$ cat src/rtl/stopwatch_bcd_if.sv
// Button inputs and display-side outputs of the stopwatch core.
// master drives the buttons; slave is the stopwatch itself.
interface stopwatch_bcd_if;
  logic        btn_ss;
  logic        btn_lap;
  logic        btn_clr;
  logic [15:0] data;
  logic        running;
  logic        lapped;

  modport master (output btn_ss, btn_lap, btn_clr, input data, running, lapped);
  modport slave  (input btn_ss, btn_lap, btn_clr, output data, running, lapped);
endinterface

$ cat src/rtl/stopwatch_bcd.sv
// Stopwatch core: synchronised, debounced buttons driving a four-digit BCD
// SS.hh counter with start/stop, lap freeze and clear.
module stopwatch_bcd #(
  parameter int unsigned TICK_DIV  = 1_000_000,
  parameter int unsigned DB_CYCLES = 1_000_000
) (
  input logic            clk,
  input logic            rst,
  stopwatch_bcd_if.slave sw
);
  localparam int unsigned PW = $clog2(TICK_DIV);
  localparam int unsigned CW = $clog2(DB_CYCLES + 1);
  localparam int unsigned BSS  = 0;
  localparam int unsigned BLAP = 1;
  localparam int unsigned BCLR = 2;

  typedef enum logic [1:0] {S_IDLE, S_RUN, S_STOP} state_t;

  logic [2:0]          raw, sync1_q, sync2_q, lvl_q, lvl_d, prev_q, ev;
  logic [2:0][CW-1:0]  dbc_q, dbc_d;
  state_t              state_q, state_d;
  logic [PW-1:0]       presc_q, presc_d;
  logic [15:0]         live_q, live_d, lap_q, lap_d, data_q;
  logic                lapped_q, lapped_d, tick;

  assign raw = {sw.btn_clr, sw.btn_lap, sw.btn_ss};

  function automatic logic [15:0] bcd_inc(input logic [15:0] v);
    logic [15:0] r;
    logic        c;
    r = v;
    c = 1'b1;
    for (int unsigned i = 0; i < 4; i++) begin
      if (c) begin
        if (r[4*i +: 4] == 4'd9) begin
          r[4*i +: 4] = 4'd0;
        end else begin
          r[4*i +: 4] = r[4*i +: 4] + 4'd1;
          c = 1'b0;
        end
      end
    end
    return r;
  endfunction

  // Counter tracks consecutive cycles of disagreement with the debounced level.
  always_comb begin
    lvl_d = lvl_q;
    dbc_d = dbc_q;
    for (int unsigned b = 0; b < 3; b++) begin
      if (sync2_q[b] != lvl_q[b]) begin
        if (dbc_q[b] == CW'(DB_CYCLES - 1)) begin
          lvl_d[b] = sync2_q[b];
          dbc_d[b] = '0;
        end else begin
          dbc_d[b] = dbc_q[b] + CW'(1);
        end
      end else begin
        dbc_d[b] = '0;
      end
    end
  end

  assign ev = lvl_q & ~prev_q;

  always_comb begin
    state_d  = state_q;
    presc_d  = presc_q;
    live_d   = live_q;
    lap_d    = lap_q;
    lapped_d = lapped_q;
    tick     = 1'b0;

    if (state_q == S_RUN) begin
      if (presc_q == PW'(TICK_DIV - 1)) begin
        tick    = 1'b1;
        presc_d = '0;
      end else begin
        presc_d = presc_q + PW'(1);
      end
    end
    if (tick) live_d = bcd_inc(live_q);

    // A clr event swallows same-cycle ss/lap even when it is itself ignored in RUN.
    if (ev[BCLR]) begin
      if (state_q != S_RUN) begin
        state_d  = S_IDLE;
        presc_d  = '0;
        live_d   = '0;
        lap_d    = '0;
        lapped_d = 1'b0;
      end
    end else if (ev[BSS]) begin
      case (state_q)
        S_IDLE: begin
          state_d = S_RUN;
          presc_d = '0;
        end
        S_RUN:   state_d = S_STOP;
        S_STOP:  state_d = S_RUN;
        default: state_d = S_IDLE;
      endcase
    end else if (ev[BLAP]) begin
      if (state_q == S_RUN) begin
        lapped_d = ~lapped_q;
        if (!lapped_q) lap_d = live_q;
      end else if (state_q == S_STOP) begin
        lapped_d = 1'b0;
      end
    end
  end

  always_ff @(posedge clk) begin
    if (rst) begin
      sync1_q  <= '0;
      sync2_q  <= '0;
      lvl_q    <= '0;
      prev_q   <= '0;
      dbc_q    <= '0;
      state_q  <= S_IDLE;
      presc_q  <= '0;
      live_q   <= '0;
      lap_q    <= '0;
      lapped_q <= 1'b0;
      data_q   <= '0;
    end else begin
      sync1_q  <= raw;
      sync2_q  <= sync1_q;
      lvl_q    <= lvl_d;
      prev_q   <= lvl_q;
      dbc_q    <= dbc_d;
      state_q  <= state_d;
      presc_q  <= presc_d;
      live_q   <= live_d;
      lap_q    <= lap_d;
      lapped_q <= lapped_d;
      data_q   <= lapped_q ? lap_q : live_q;
    end
  end

  assign sw.data    = data_q;
  assign sw.running = (state_q == S_RUN);
  assign sw.lapped  = lapped_q;
endmodule

$ cat src/flat_wrapper.sv
// flat-port wrapper written by rule: the top's interface ports become plain ports
module stopwatch_bcd_flat 
#(
  parameter int unsigned TICK_DIV  = 1_000_000,
  parameter int unsigned DB_CYCLES = 1_000_000
)
  (clk, rst, sw_btn_ss, sw_btn_lap, sw_btn_clr, sw_data, sw_running, sw_lapped);
  stopwatch_bcd_if sw_i ();
  input logic clk;
  input logic rst;
  input wire logic [$bits(sw_i.btn_ss)-1:0] sw_btn_ss;
  input wire logic [$bits(sw_i.btn_lap)-1:0] sw_btn_lap;
  input wire logic [$bits(sw_i.btn_clr)-1:0] sw_btn_clr;
  output wire logic [$bits(sw_i.data)-1:0] sw_data;
  output wire logic [$bits(sw_i.running)-1:0] sw_running;
  output wire logic [$bits(sw_i.lapped)-1:0] sw_lapped;
  assign sw_i.btn_ss = sw_btn_ss;
  assign sw_i.btn_lap = sw_btn_lap;
  assign sw_i.btn_clr = sw_btn_clr;
  assign sw_data = sw_i.data;
  assign sw_running = sw_i.running;
  assign sw_lapped = sw_i.lapped;
  stopwatch_bcd #(.TICK_DIV(TICK_DIV), .DB_CYCLES(DB_CYCLES)) u_core (.clk(clk), .rst(rst), .sw(sw_i));
endmodule
$ cat config.mk
export PLATFORM = asap7
export DESIGN_NAME = stopwatch_bcd_flat
export DESIGN_NICKNAME = d
export VERILOG_FILES = /design/src/rtl/stopwatch_bcd_if.sv /design/src/rtl/stopwatch_bcd.sv /design/src/flat_wrapper.sv
export SDC_FILE = /design/constraint.sdc
export NUM_CORES = 1
export LEC_CHECK = 0
export BUFFER_PORTS_ARGS = -buffer_cell BUFx2_ASAP7_75t_R
export CAP_MARGIN = 20
export CORE_MARGIN = 1.5
export CORE_UTILIZATION = 30
export CORNER = BC
export DETAILED_ROUTE_END_ITERATION = 12
export PLACE_DENSITY = 0.5
export SETUP_SLACK_MARGIN = 40.0
export SKIP_LAST_GASP = 1
export SYNTH_ARGS = -nofsm -noshare
export SYNTH_HDL_FRONTEND = slang
export SYNTH_SLANG_ARGS = --single-unit
export TNS_END_PERCENT = 20
$ cat constraint.sdc
# times in ps, capacitances in fF
create_clock -name clk -period 320 [get_ports clk]
set_clock_uncertainty 15 [all_clocks]
set_input_delay 32 -clock clk [delete_from_list [all_inputs] [get_ports clk]]
set_output_delay 32 -clock clk [all_outputs]
set_load 1 [all_outputs]
==> results of run 1 <==
[final cells by class]
cell class | instances | area (µm²) | share of cell area (%)
Clock buffer | 28 | 6.77 | 6.45
Clock inverter | 4 | 0.598 | 0.570
Inverter | 74 | 3.25 | 3.10
Multi-Input combinational cell | 448 | 45.8 | 43.7
Sequential cell | 143 | 41.7 | 39.7
Tap cell | 128 | 3.73 | 3.56
Timing Repair Buffer | 40 | 3.06 | 2.92
[cells by family after synthesis]
logic type	count (synthesis)	share of synthesized area, %
buf+inv	101	5.76
flops	143	44.9
simple gates	337	33.7
xor+xnor	20	3.45
compound gates	91	12.2
[flip-flops by register name, indices dropped and copies added, names as in the netlist]
| name | count |
|---|---|
| u_core.sw.data | 16 |
| u_core.prev_q | 3 |
| u_core.sync2_q | 3 |
| u_core.sync1_q | 3 |
| u_core.lap_q | 16 |
| u_core.lvl_q | 3 |
| u_core.dbc_q | 60 |
| u_core.sw.lapped | 1 |
| u_core.live_q | 16 |
| u_core.presc_q | 20 |
| u_core.state_q | 2 |
[metal layers]
metal,track usage [%],routed length [µm],part of all wire (%),vias up
M3,8.93,753,48,195
M4,1.67,83,5.3,26
M7,0,0,0,-
M1,-,-,-,2483
M6,0,0,0,0
M2,10.2,692,45,3200
M5,1.08,26,1.7,0
[layout by cell type, fill, tap and decap left out, types with 2 or more instances in the layout]
master / count
AND3x1: 81
OR4x2: 3
OR3x4: 3
XOR2x2: 14
AND5x1: 7
BUFx4f: 2
XNOR2x2: 6
OA21x2: 5
AO211x2: 2
INVx5: 2
AND2x2: 35
OR4x1: 31
OR2x2: 16
INVx1: 73
NOR2x1: 18
OR5x1: 13
NOR3x1: 2
DFFHQNx1: 143
BUFx3: 5
BUFx24: 6
AO31x2: 2
AND4x1: 15
BUFx2: 35
OAI21x1: 21
AO22x1: 16
AOI21x1: 3
OA211x2: 29
BUFx10: 16
BUFx12: 2
AO21x1: 7
OR3x1: 38
OA31x2: 2
AO32x1: 2
NAND2x1: 71
[report_power, final]
part | leakage (nW) | internal, mW | switching (mW)
sequential | 23.6 | 0.676 | 0.00153
clock | 6.93 | 0.613 | 0.290
combinational | 35.3 | 0.00848 | 0.0123
total | 65.8 | 1.30 | 0.304
[through the flow]
step           power [mW]  instances  cell area, µm²
4_1_cts              1.61        865             105
3_3_place_gp        0.717        821            96.7
6_report             1.60        865             105
3_5_place_dp        0.717        821            96.7
2_1_floorplan       0.714        692            92.9
5_1_grt              1.63        865             105
[worst min-delay path by stage]
stage,depth (start not counted),end,start,slack (ps)
after floorplan,1,u_core.sync2_q[0],u_core.sync1_q[0],18
after global placement,1,u_core.sync2_q[2],u_core.sync1_q[2],18
after detailed placement,1,u_core.sync2_q[2],u_core.sync1_q[2],18
after CTS,5,u_core.sync1_q[1],sw_btn_lap,0.2
after global routing,4,u_core.presc_q[0],rst,0.2
final,4,u_core.presc_q[0],rst,0.6
[worst register-to-register path: cells and delay by family, from the launching register on]
kind             cells  stage delay [ps]
XOR/XNOR             1               30
flip-flops           1               48
AND/OR/NAND/NOR      4              161
==> metrics.md, run 1 <==
| Metric | Value |
|---|---|
| CP Launch Type | `register` |
| Levels on crit path | `5` |
| Vias in the first global route | `5,728` |
| Post-synthesis sequential area ratio | `44.9%` |
| Initial Utilization | `slightly above 30%` |
| Place WS | `~55 ps` |
| Max Clock Freq | `3.81 GHz` |
| Die W | `approximately 20 µm` |
| Final WS setup | `slightly below 60 ps` |
| Asr flop ratio synth | `0%` |
| R2R setup slack | `just under 60 ps` |
| Drt drc | `0` |
| Crit-path cells | `OR5x1, OR4x1, OR5x1, XOR2x2, AND2x4` |
| Number of buffers added on ports | `22` |
| Fillcell total | `roughly 1,400` |
| Gr ovfl total | `0` |
| Area leader, netlist | `DFFHQNx1` |
| Worst vdd ir | `between 6 and 7 mV` |
| Routed len/inst | `1.80 µm` |
| CP bufs+invs | `0` |
| Vias | `approximately 5,900` |
| Yosys top cell area share | `44.9%` |
| R2r startpoint | `u_core.dbc_q[0]` |
| Ys flop type | `DFFHQNx1` |
| Detailed placer's ending HPWL | `1090 µm` |
| Leakage power | `65.8 nW` |
| End point of the critical path | `u_core.dbc_q[17]` |
| Critical Path Fanout Max | `9` |
| Final min period | `262 ps` |
| Antenna cell count | `0` |
| Count leader, synth | `DFFHQNx1` |
| Synth unique cells | `37` |
| Area Growth Syn to Fin | `13.0%` |
| Final-report hold violation count | `0` |
| Share of layout cells above drive strength 1 | `26.2%` |
| PwrDens | `15,300 nW/µm²` |
| TritonCTS Buffers | `17` |
| Synth Cell Area | `a little over 90 µm²` |
| Fin nets | `roughly 730` |
| Post-cts sizing count | `0` |
| Crit path kind | `reg2reg` |
| Min-delay worst type | `in2reg` |
| Overall Global Routing Usage | `~4.5%` |
| Routed WL | `1560 µm` |
| Largest cells by area after synthesis | `DFFHQNx1 45%, AND3x1 7.6%, NAND2x1 6.7%, OA211x2 3.6%, OR3x1 3.6%` |
| First-pass DRT Iterations | `3` |
| Post-CTS setup buffers | `0` |
| Critical Path End Type | `register` |
| Synthesized flop and latch total | `about 140` |
| Post-synth top cells | `143 x DFFHQNx1, 81 x AND3x1, 73 x INVx1` |
| Worst-Skew Late Latency | `about 63 ps` |
| IO Count | `23` |
| Period utilization | `between 80% and 90%` |
| Reg-to-reg endpoint | `u_core.dbc_q[17]` |
| Largest net degree at the start of global routing | `36` |
| Most frequent CP cell | `OR5x1` |
| Max Slew Vio Count | `0` |
| Post-CTS Hold Buffers | `12` |
| Register-to-Register Path Depth | `5` |
| Clock tree buffer depth | `2` |
| H-Tree Depth | `4` |
| Setup TNS | `0 ps` |
| Syn Nets | `~700` |
| Synth warnings | `1` |
| RD Place Congestion | `0.522` |
| Max Cap Viol | `0` |
| Slowest-stage cell, CP | `OR5x1` |
| CTS tree | `built` |
| Setup crit start | `u_core.dbc_q[0]` |
| Mapped Cells | `around 690` |
| Worst rel slew slack | `between 60 and 70%` |
| Worst Tran Pin Value | `between 90 and 100 ps` |
| Final core occ | `between 30% and 40%` |
| Initial DRC count | `103` |
| Vias per inst | `6.83` |
| Synthesized area per cell | `0.134 µm²` |
| Crit path arrival time | `between 300 and 400 ps` |
| Sink Count | `143` |
| Critical Path RT | `between 300 and 400 ps` |
| Worst hold slack | `0.556 ps` |
| First-pass GRT wire length | `approximately 2600 µm` |
| Rows | `64` |
| Clk root buf | `BUFx4` |
| Status | `completed` |
| Post-DRT Antenna Nets | `0` |
| RSZ-0062 raised after global routing | `false` |
| Die Span Y | `slightly above 20 µm` |
| Max incr delay on CP | `slightly above 50 ps` |
| Setup Viol. Count Final | `0` |
| Core area | `303 µm²` |
| Crit path max-delay family | `simple AND/OR/NAND/NOR gates` |
| Die area | `approximately 420 µm²` |
| Clock slew at reported path FFs | `between 10 and 15 ps` |
Note: power is estimated with default switching activity, not from simulation.
==> run 2, diff against run 1 <==
Settings changed: PLACE_DENSITY 0.5 to 0.51.
Clock period 320 ps to 220 ps, I/O delays scaled along.
==> metrics.md, run 2 (same netlist as run 1, synthesis figures left out) <==
| Metric | Value |
|---|---|
| Status | `completed` |
| Worst vdd ir | `7.64 mV (+24%)` |
| Clock slew at reported path FFs | `12 ps (about the same)` |
| Setup TNS | `0 ps (unchanged)` |
| M4 wire len | `73 µm (-12%)` |
| Gr ovfl total | `0 (unchanged)` |
| Max Slew Vio Count | `0 (unchanged)` |
| First-pass DRT Iterations | `4 (+1)` |
| Final WS setup | `3.94 ps (-53.8 ps)` |
| RSZ-0062 raised after global routing | `true` |
| Core area | `303 µm² (unchanged)` |
| CTS tree | `built` |
| Crit path kind | `reg2reg` |
| Fin nets | `850 (+17%)` |
| Max reg flops | `60 (unchanged)` |
| Antenna cell count | `0 (unchanged)` |
| Worst Tran Pin Value | `50.2 ps (-48.2 ps)` |
| Die area | `424 µm² (unchanged)` |
| Worst rel slew slack | `84.3% (+15 points)` |
| H-Tree Depth | `4 (unchanged)` |
| Largest Register | `u_core.dbc_q` |
| RD Place Congestion | `0.526 (+0.65%)` |
| Rows | `64 (unchanged)` |
| Critical Path End Type | `register` |
| Initial DRC count | `137 (+33%)` |
| Placed instance count | `895 (+9.0%)` |
| TritonCTS Buffers | `17 (unchanged)` |
| M3 Routed Length | `781 µm (+3.7%)` |
| Critical Path Fanout Max | `6 (-3)` |
| Routed WL | `1620 µm (+4.3%)` |
| Drt drc | `0 (unchanged)` |
| Min-delay worst type | `in2reg` |
| Final cell count without fillers | `985 (+14%)` |
| Period utilization | `98.2% (+16 points)` |
| Initial Utilization | `30.6% (unchanged)` |
| PwrDens | `17,500 nW/µm² (+15%)` |
| Wl on M2 | `738 µm (+6.6%)` |
| Worst-Skew Late Latency | `65 ps (+2 ps)` |
| Setup Viol. Count Final | `0 (unchanged)` |
| IO Count | `23 (unchanged)` |
| Most frequent cells in the layout | `140 x DFFHQNx1, 106 x BUFx3, 79 x AND3x1` |
| Detailed placer's ending HPWL | `1100 µm (+0.48%)` |
| Max Cap Viol | `0 (unchanged)` |
| Leakage power | `84.5 nW (+28%)` |
| Routed len/inst | `1.65 µm (-8.4%)` |
| Number of buffers added on ports | `22 (unchanged)` |
| Area Growth Syn to Fin | `24.4%` |
| Post-DRT Antenna Nets | `0 (unchanged)` |
| CP Launch Type | `register` |
| Die W | `20.6 µm (unchanged)` |
| Final min period | `216 ps (-46.2 ps)` |
| Share of layout cells above drive strength 1 | `38.7% (+13 points)` |
| Regs by FF count | `u_core.dbc_q (60), u_core.presc_q (20)` |
| Critical Path RT | `259 ps (-100 ps)` |
| Largest net degree at the start of global routing | `20 (-44%)` |
| Commonest non-fill, non-tap cell in the layout | `DFFHQNx1` |
| Vias in the first global route | `5,919 (+3.3%)` |
| Final-report hold violation count | `0 (unchanged)` |
| Sink Count | `143 (unchanged)` |
| Vias | `6,462 (+9.5%)` |
| First-pass GRT wire length | `2640 µm (+1.7%)` |
| Crit path arrival time | `255 ps (-46 ps)` |
| Place WS | `-5.86 ps (-60.8 ps)` |
| Vias per inst | `6.56 (-3.9%)` |
| Clock tree buffer depth | `2 (unchanged)` |
| Max Clock Freq | `4.63 GHz (+21%)` |
| Overall Global Routing Usage | `4.59% (+0.10 points)` |
| Clk root buf | `BUFx4` |
| Die Span Y | `20.6 µm (unchanged)` |
[run 2: critical path, stage by stage, from the launching register on]
cell and delay [ps]:
DFFHQNx1 38, OR5x1 37, OR4x2 39, OR5x1 37
XOR2x2 28, AND2x4 13
[run 2: what timing repair did]
item | 4_1_cts | 5_1_grt
hold buffers | 16 | 0
setup buffers | 23 | 17
endpoints found under the hold margin | 19 | 0
pin swaps | 26 | 23
setup endpoints to repair | 106 | 109
resized for setup | 21 | 21
gates cloned | 1 | 2
[run 2: power by group]
part | leakage (nW) | total (mW) | switching, mW | internal, mW
clock network | 4.76 | 0.999 | 0.401 | 0.598
registers | 23.7 | 0.985 | 0.00152 | 0.984
logic | 56.0 | 0.0405 | 0.0211 | 0.0194
total | 84.5 | 2.02 | 0.423 | 1.60
[run 2: area by class of cell]
class	instances	area [µm²]
clock buffers	24	4.61
clock inverters	7	0.583
fillers	1487	188
inverters	74	3.30
multi-input cells	449	47.0
flip-flops and latches	143	41.7
well taps	128	3.73
repair buffers	160	14.5
[run 2: stage by stage]
step	hold slack (ps)	power (mW)	util (%)	cell area [µm²]
2_1_floorplan	9.15	1.04	-	93.3
3_3_place_gp	18.2	1.05	34.2	104
3_5_place_dp	18.1	1.05	34.2	104
4_1_cts	0.645	2.04	37.3	113
5_1_grt	0.369	2.08	38.1	115
6_report	3.77	2.02	38.1	115
[run 2: final timing paths]
| path | depth (start not counted) | startpoint | slack (ps) | to |
|---|---|---|---|---|
| max | 5 | u_core.dbc_q[0] | 4 | u_core.dbc_q[17] |
| min | 6 | sw_btn_clr | 4 | u_core.sync1_q[2] |
| max reg2reg | 5 | u_core.dbc_q[0] | 4 | u_core.dbc_q[17] |
| min reg2reg | 1 | u_core.sync1_q[1] | 18 | u_core.sync2_q[1] |
[run 2: metal layers]
metal | GRT usage (%) | vias to the layer above | part of all wire [%]
M6 | 0 | 0 | 0
M1 | - | 2725 | -
M2 | 10.8 | 3532 | 45
M5 | 1.20 | 0 | 1.8
M3 | 8.73 | 179 | 48
M4 | 1.63 | 26 | 4.5
M7 | 0 | - | 0
==> run 3, diff against run 2 <==
Settings changed: ABC_AREA set to 1.
==> metrics.md, run 3 <==
| Metric | Value |
|---|---|
| Status | `completed` |
| Commonest non-fill, non-tap cell in the layout | `DFFHQNx1` |
| Asr flop ratio synth | `0% (unchanged)` |
| Period utilization | `91.8% (-6.4 points)` |
| Setup TNS | `0 ps (unchanged)` |
| Sink Count | `143 (unchanged)` |
| Worst Tran Pin Value | `66.0 ps (+15.8 ps)` |
| M3 Routed Length | `822 µm (+5.2%)` |
| XOR/XNOR share of the synthesized area | `3.17% (-0.28 points)` |
| Area leader, netlist | `DFFHQNx1` |
| Critical Path Fanout Max | `6 (unchanged)` |
| Sw frac | `19.7% (-1.2 points)` |
| First-pass GRT wire length | `2990 µm (+13%)` |
| Die Span Y | `21.8 µm (+5.9%)` |
| Fillcell total | `1,691 (+14%)` |
| M4 wire len | `60 µm (-18%)` |
| Worst hold slack | `2.12 ps (-1.65 ps)` |
| H-Tree Depth | `4 (unchanged)` |
| Fin nets | `1,004 (+18%)` |
| RD Place Congestion | `0.544 (+3.5%)` |
| Synth Cell Area | `106 µm² (+14%)` |
| Critical Path RT | `256 ps (-3 ps)` |
| Final cell count without fillers | `1,149 (+17%)` |
| Complex-gate fraction of the synthesized area | `13.6% (+1.4 points)` |
| Max Clock Freq | `4.95 GHz (+7.0%)` |
| Synth warnings | `1 (unchanged)` |
| Share of layout cells above drive strength 1 | `34.0% (-4.7 points)` |
| Post-synth top cells | `143 x DFFHQNx1, 141 x INVx1, 104 x NOR2x1` |
| Mapped Cells | `845 (+22%)` |
| Regs by FF count | `u_core.dbc_q (60), u_core.presc_q (20)` |
| Final-report hold violation count | `0 (unchanged)` |
| Detailed placer's ending HPWL | `1310 µm (+19%)` |
| Synth unique cells | `33 (-11%)` |
| First-pass DRT Iterations | `3 (-1)` |
| Vias in the first global route | `6,487 (+9.6%)` |
| Crit path kind | `reg2reg` |
| CP Launch Type | `register` |
| TritonCTS Buffers | `17 (unchanged)` |
| Worst-Skew Late Latency | `64 ps (about the same)` |
| Number of buffers added on ports | `22 (unchanged)` |
| Largest net degree at the start of global routing | `34 (+70%)` |
| RSZ-0062 raised after global routing | `true` |
| Flop pwr share | `42.7% (-6.0 points)` |
| Setup Viol. Count Final | `0 (unchanged)` |
| Gr ovfl total | `0 (unchanged)` |
| Logic pwr share | `2.0% (about the same)` |
| Max Cap Viol | `0 (unchanged)` |
| Max Slew Vio Count | `0 (unchanged)` |
| Clock slew at reported path FFs | `12 ps (about the same)` |
| Area Growth Syn to Fin | `23.5%` |
| Worst rel slew slack | `79.4% (-4.9 points)` |
| Post-DRT Antenna Nets | `0 (unchanged)` |
| IO Count | `23 (unchanged)` |
| Clk root buf | `BUFx4` |
| Worst vdd ir | `7.22 mV (-5.5%)` |
| Register-to-Register Path Depth | `10 (+5)` |
| Leakage power | `90.7 nW (+7.3%)` |
| Clock tree buffer depth | `2 (unchanged)` |
| Wl on M2 | `885 µm (+20%)` |
| Initial DRC count | `107 (-22%)` |
| Rows | `69 (+7.8%)` |
| Max reg flops | `60 (unchanged)` |
| Placed cell areas | `116 µm² (+11%)` |
| Post-synthesis sequential area ratio | `39.3% (-5.6 points)` |
| Vias per inst | `5.96 (-9.2%)` |
| Hold path cells | `5 (-1)` |
| Overall Global Routing Usage | `4.68% (+0.083 points)` |
| Largest family of logic cells by synthesized area | `simple AND/OR/NAND/NOR gates` |
| P_int | `1.85 mW (+16%)` |
| Clock share of power | `55.3% (+6.0 points)` |
| Most frequent cells in the layout | `138 x DFFHQNx1, 134 x INVx1, 111 x BUFx3` |
| Simple-gate share of the synthesized area | `35.8% (+2.1 points)` |
| PwrDens | `17,600 nW/µm² (+0.43%)` |
| CTS tree | `built` |
| Min-delay worst type | `in2reg` |
| Initial Utilization | `30.3% (-0.31 points)` |
| Yosys top cell area share | `39.3% (-5.6 points)` |
| Crit path arrival time | `238 ps (-17 ps)` |
| Design area | `131 µm² (+13%)` |
| Vias | `6,847 (+6.0%)` |
| Core area | `350 µm² (+15%)` |
| Critical Path End Type | `register` |
| Die area | `476 µm² (+12%)` |
| Routed len/inst | `1.56 µm (-5.1%)` |
| Ys flop type | `DFFHQNx1` |
| Routed WL | `1800 µm (+11%)` |
| Largest cells by area after synthesis | `DFFHQNx1 39%, NOR2x1 8.6%, NAND2x1 8.4%, INVx1 5.8%, AND3x1 4.9%` |
| Top Metal Used | `M5` |
| Drt drc | `0 (unchanged)` |
| Antenna cell count | `0 (unchanged)` |
| Die W | `21.8 µm (+5.9%)` |
| Adder-cell share of the synthesized area | `0% (unchanged)` |
| Final min period | `202 ps (-14.1 ps)` |
| Synthesized flop and latch total | `143 (unchanged)` |
| Switch Pwr | `0.455 mW (+7.5%)` |
| Syn Nets | `850 (+22%)` |
| Largest Register | `u_core.dbc_q` |
| Synthesized area per cell | `0.126 µm² (-6.4%)` |
| Placed instance count | `1,043 (+17%)` |
| Count leader, synth | `DFFHQNx1` |
[run 3: cell types whose count changed in the layout (fill, tap and decap cells not counted), moves of 17 or more]
cell | before | now
AOI21x1 | 3 | 29
INVx1 | 71 | 134
OA21x2 | 5 | 22
NAND2x1 | 69 | 93
OA211x2 | 29 | 10
OR4x1 | 29 | 10
AND3x1 | 79 | 57
AO21x1 | 7 | 24
OR3x1 | 37 | 1
NAND2x2 | 2 | 19
NOR2x1 | 17 | 97
[run 3: routing by layer]
metal	vias up	global-route usage, %
M2	3688	11.9
M5	0	1.19
M1	3014	-
M6	0	0
M3	125	8.48
M4	20	1.24
M7	-	0
[run 3: final timing paths]
kind	endpoint	slack, ps	startpoint
setup / recovery	u_core.dbc_q[18]	18	u_core.dbc_q[0]
hold / removal	u_core.presc_q[0]	2	rst
setup reg to reg	u_core.dbc_q[18]	18	u_core.dbc_q[0]
hold reg to reg	u_core.sync2_q[0]	15	u_core.sync1_q[0]
[run 3: cell type report]
type	instances	area (µm²)	share of cell area, %
clock buffer	26	6.37	4.86
tap	138	4.02	3.07
multi-input combinational	533	57.5	43.9
inverter	146	6.63	5.06
clock inverter	5	0.685	0.523
timing repair buffer	158	14.0	10.7
sequential	143	41.8	31.9
[run 3: cell families (layout without fill, tap and decap cells)]
logic type,count (synthesis),after routing
compound gates,130,130
xor+xnor,21,21
buf+inv,170,335
flops,143,143
simple gates,381,382
[run 3: through the flow]
stage / utilization (%) / worst slack (ps) / total power [mW]
after floorplan: - / 2.71 / 1.05
after global placement: 33.0 / 5.58 / 1.05
after detailed placement: 33.0 / 7.33 / 1.05
after CTS: 36.6 / 17.6 / 2.33
after global routing: 37.4 / 8.85 / 2.36
final: 37.4 / 18.0 / 2.31
[run 3: power by group through the flow]
stage / registers (mW) / clock network [mW] / logic, mW
final: 0.985 / 1.28 / 0.0455
after global routing: 0.983 / 1.33 / 0.0481
after CTS: 0.985 / 1.30 / 0.0455
after detailed placement: 1.02 / 0 / 0.0384
after global placement: 1.02 / 0 / 0.0383
after floorplan: 1.02 / 0 / 0.0310
[run 3: timing repair]
item                                   4_1_cts  5_1_grt
gates resized for setup                     31       16
setup endpoints to repair                  115      115
hold buffers                                14        0
setup buffers                               39       21
endpoints found under the hold margin       41        0
pin swaps                                   30       25
cloned                                       1        0
[run 3: critical path: stages (launching register included)]
cell and delay, ps:
DFFHQNx1 42, NOR2x1 13, NAND2x1 18, NOR2x2 11, BUFx6f 15, NAND2x2 9, NOR2x2 15, NAND2x2 18
INVx2 7, AO21x1 17, AOI21x1 8
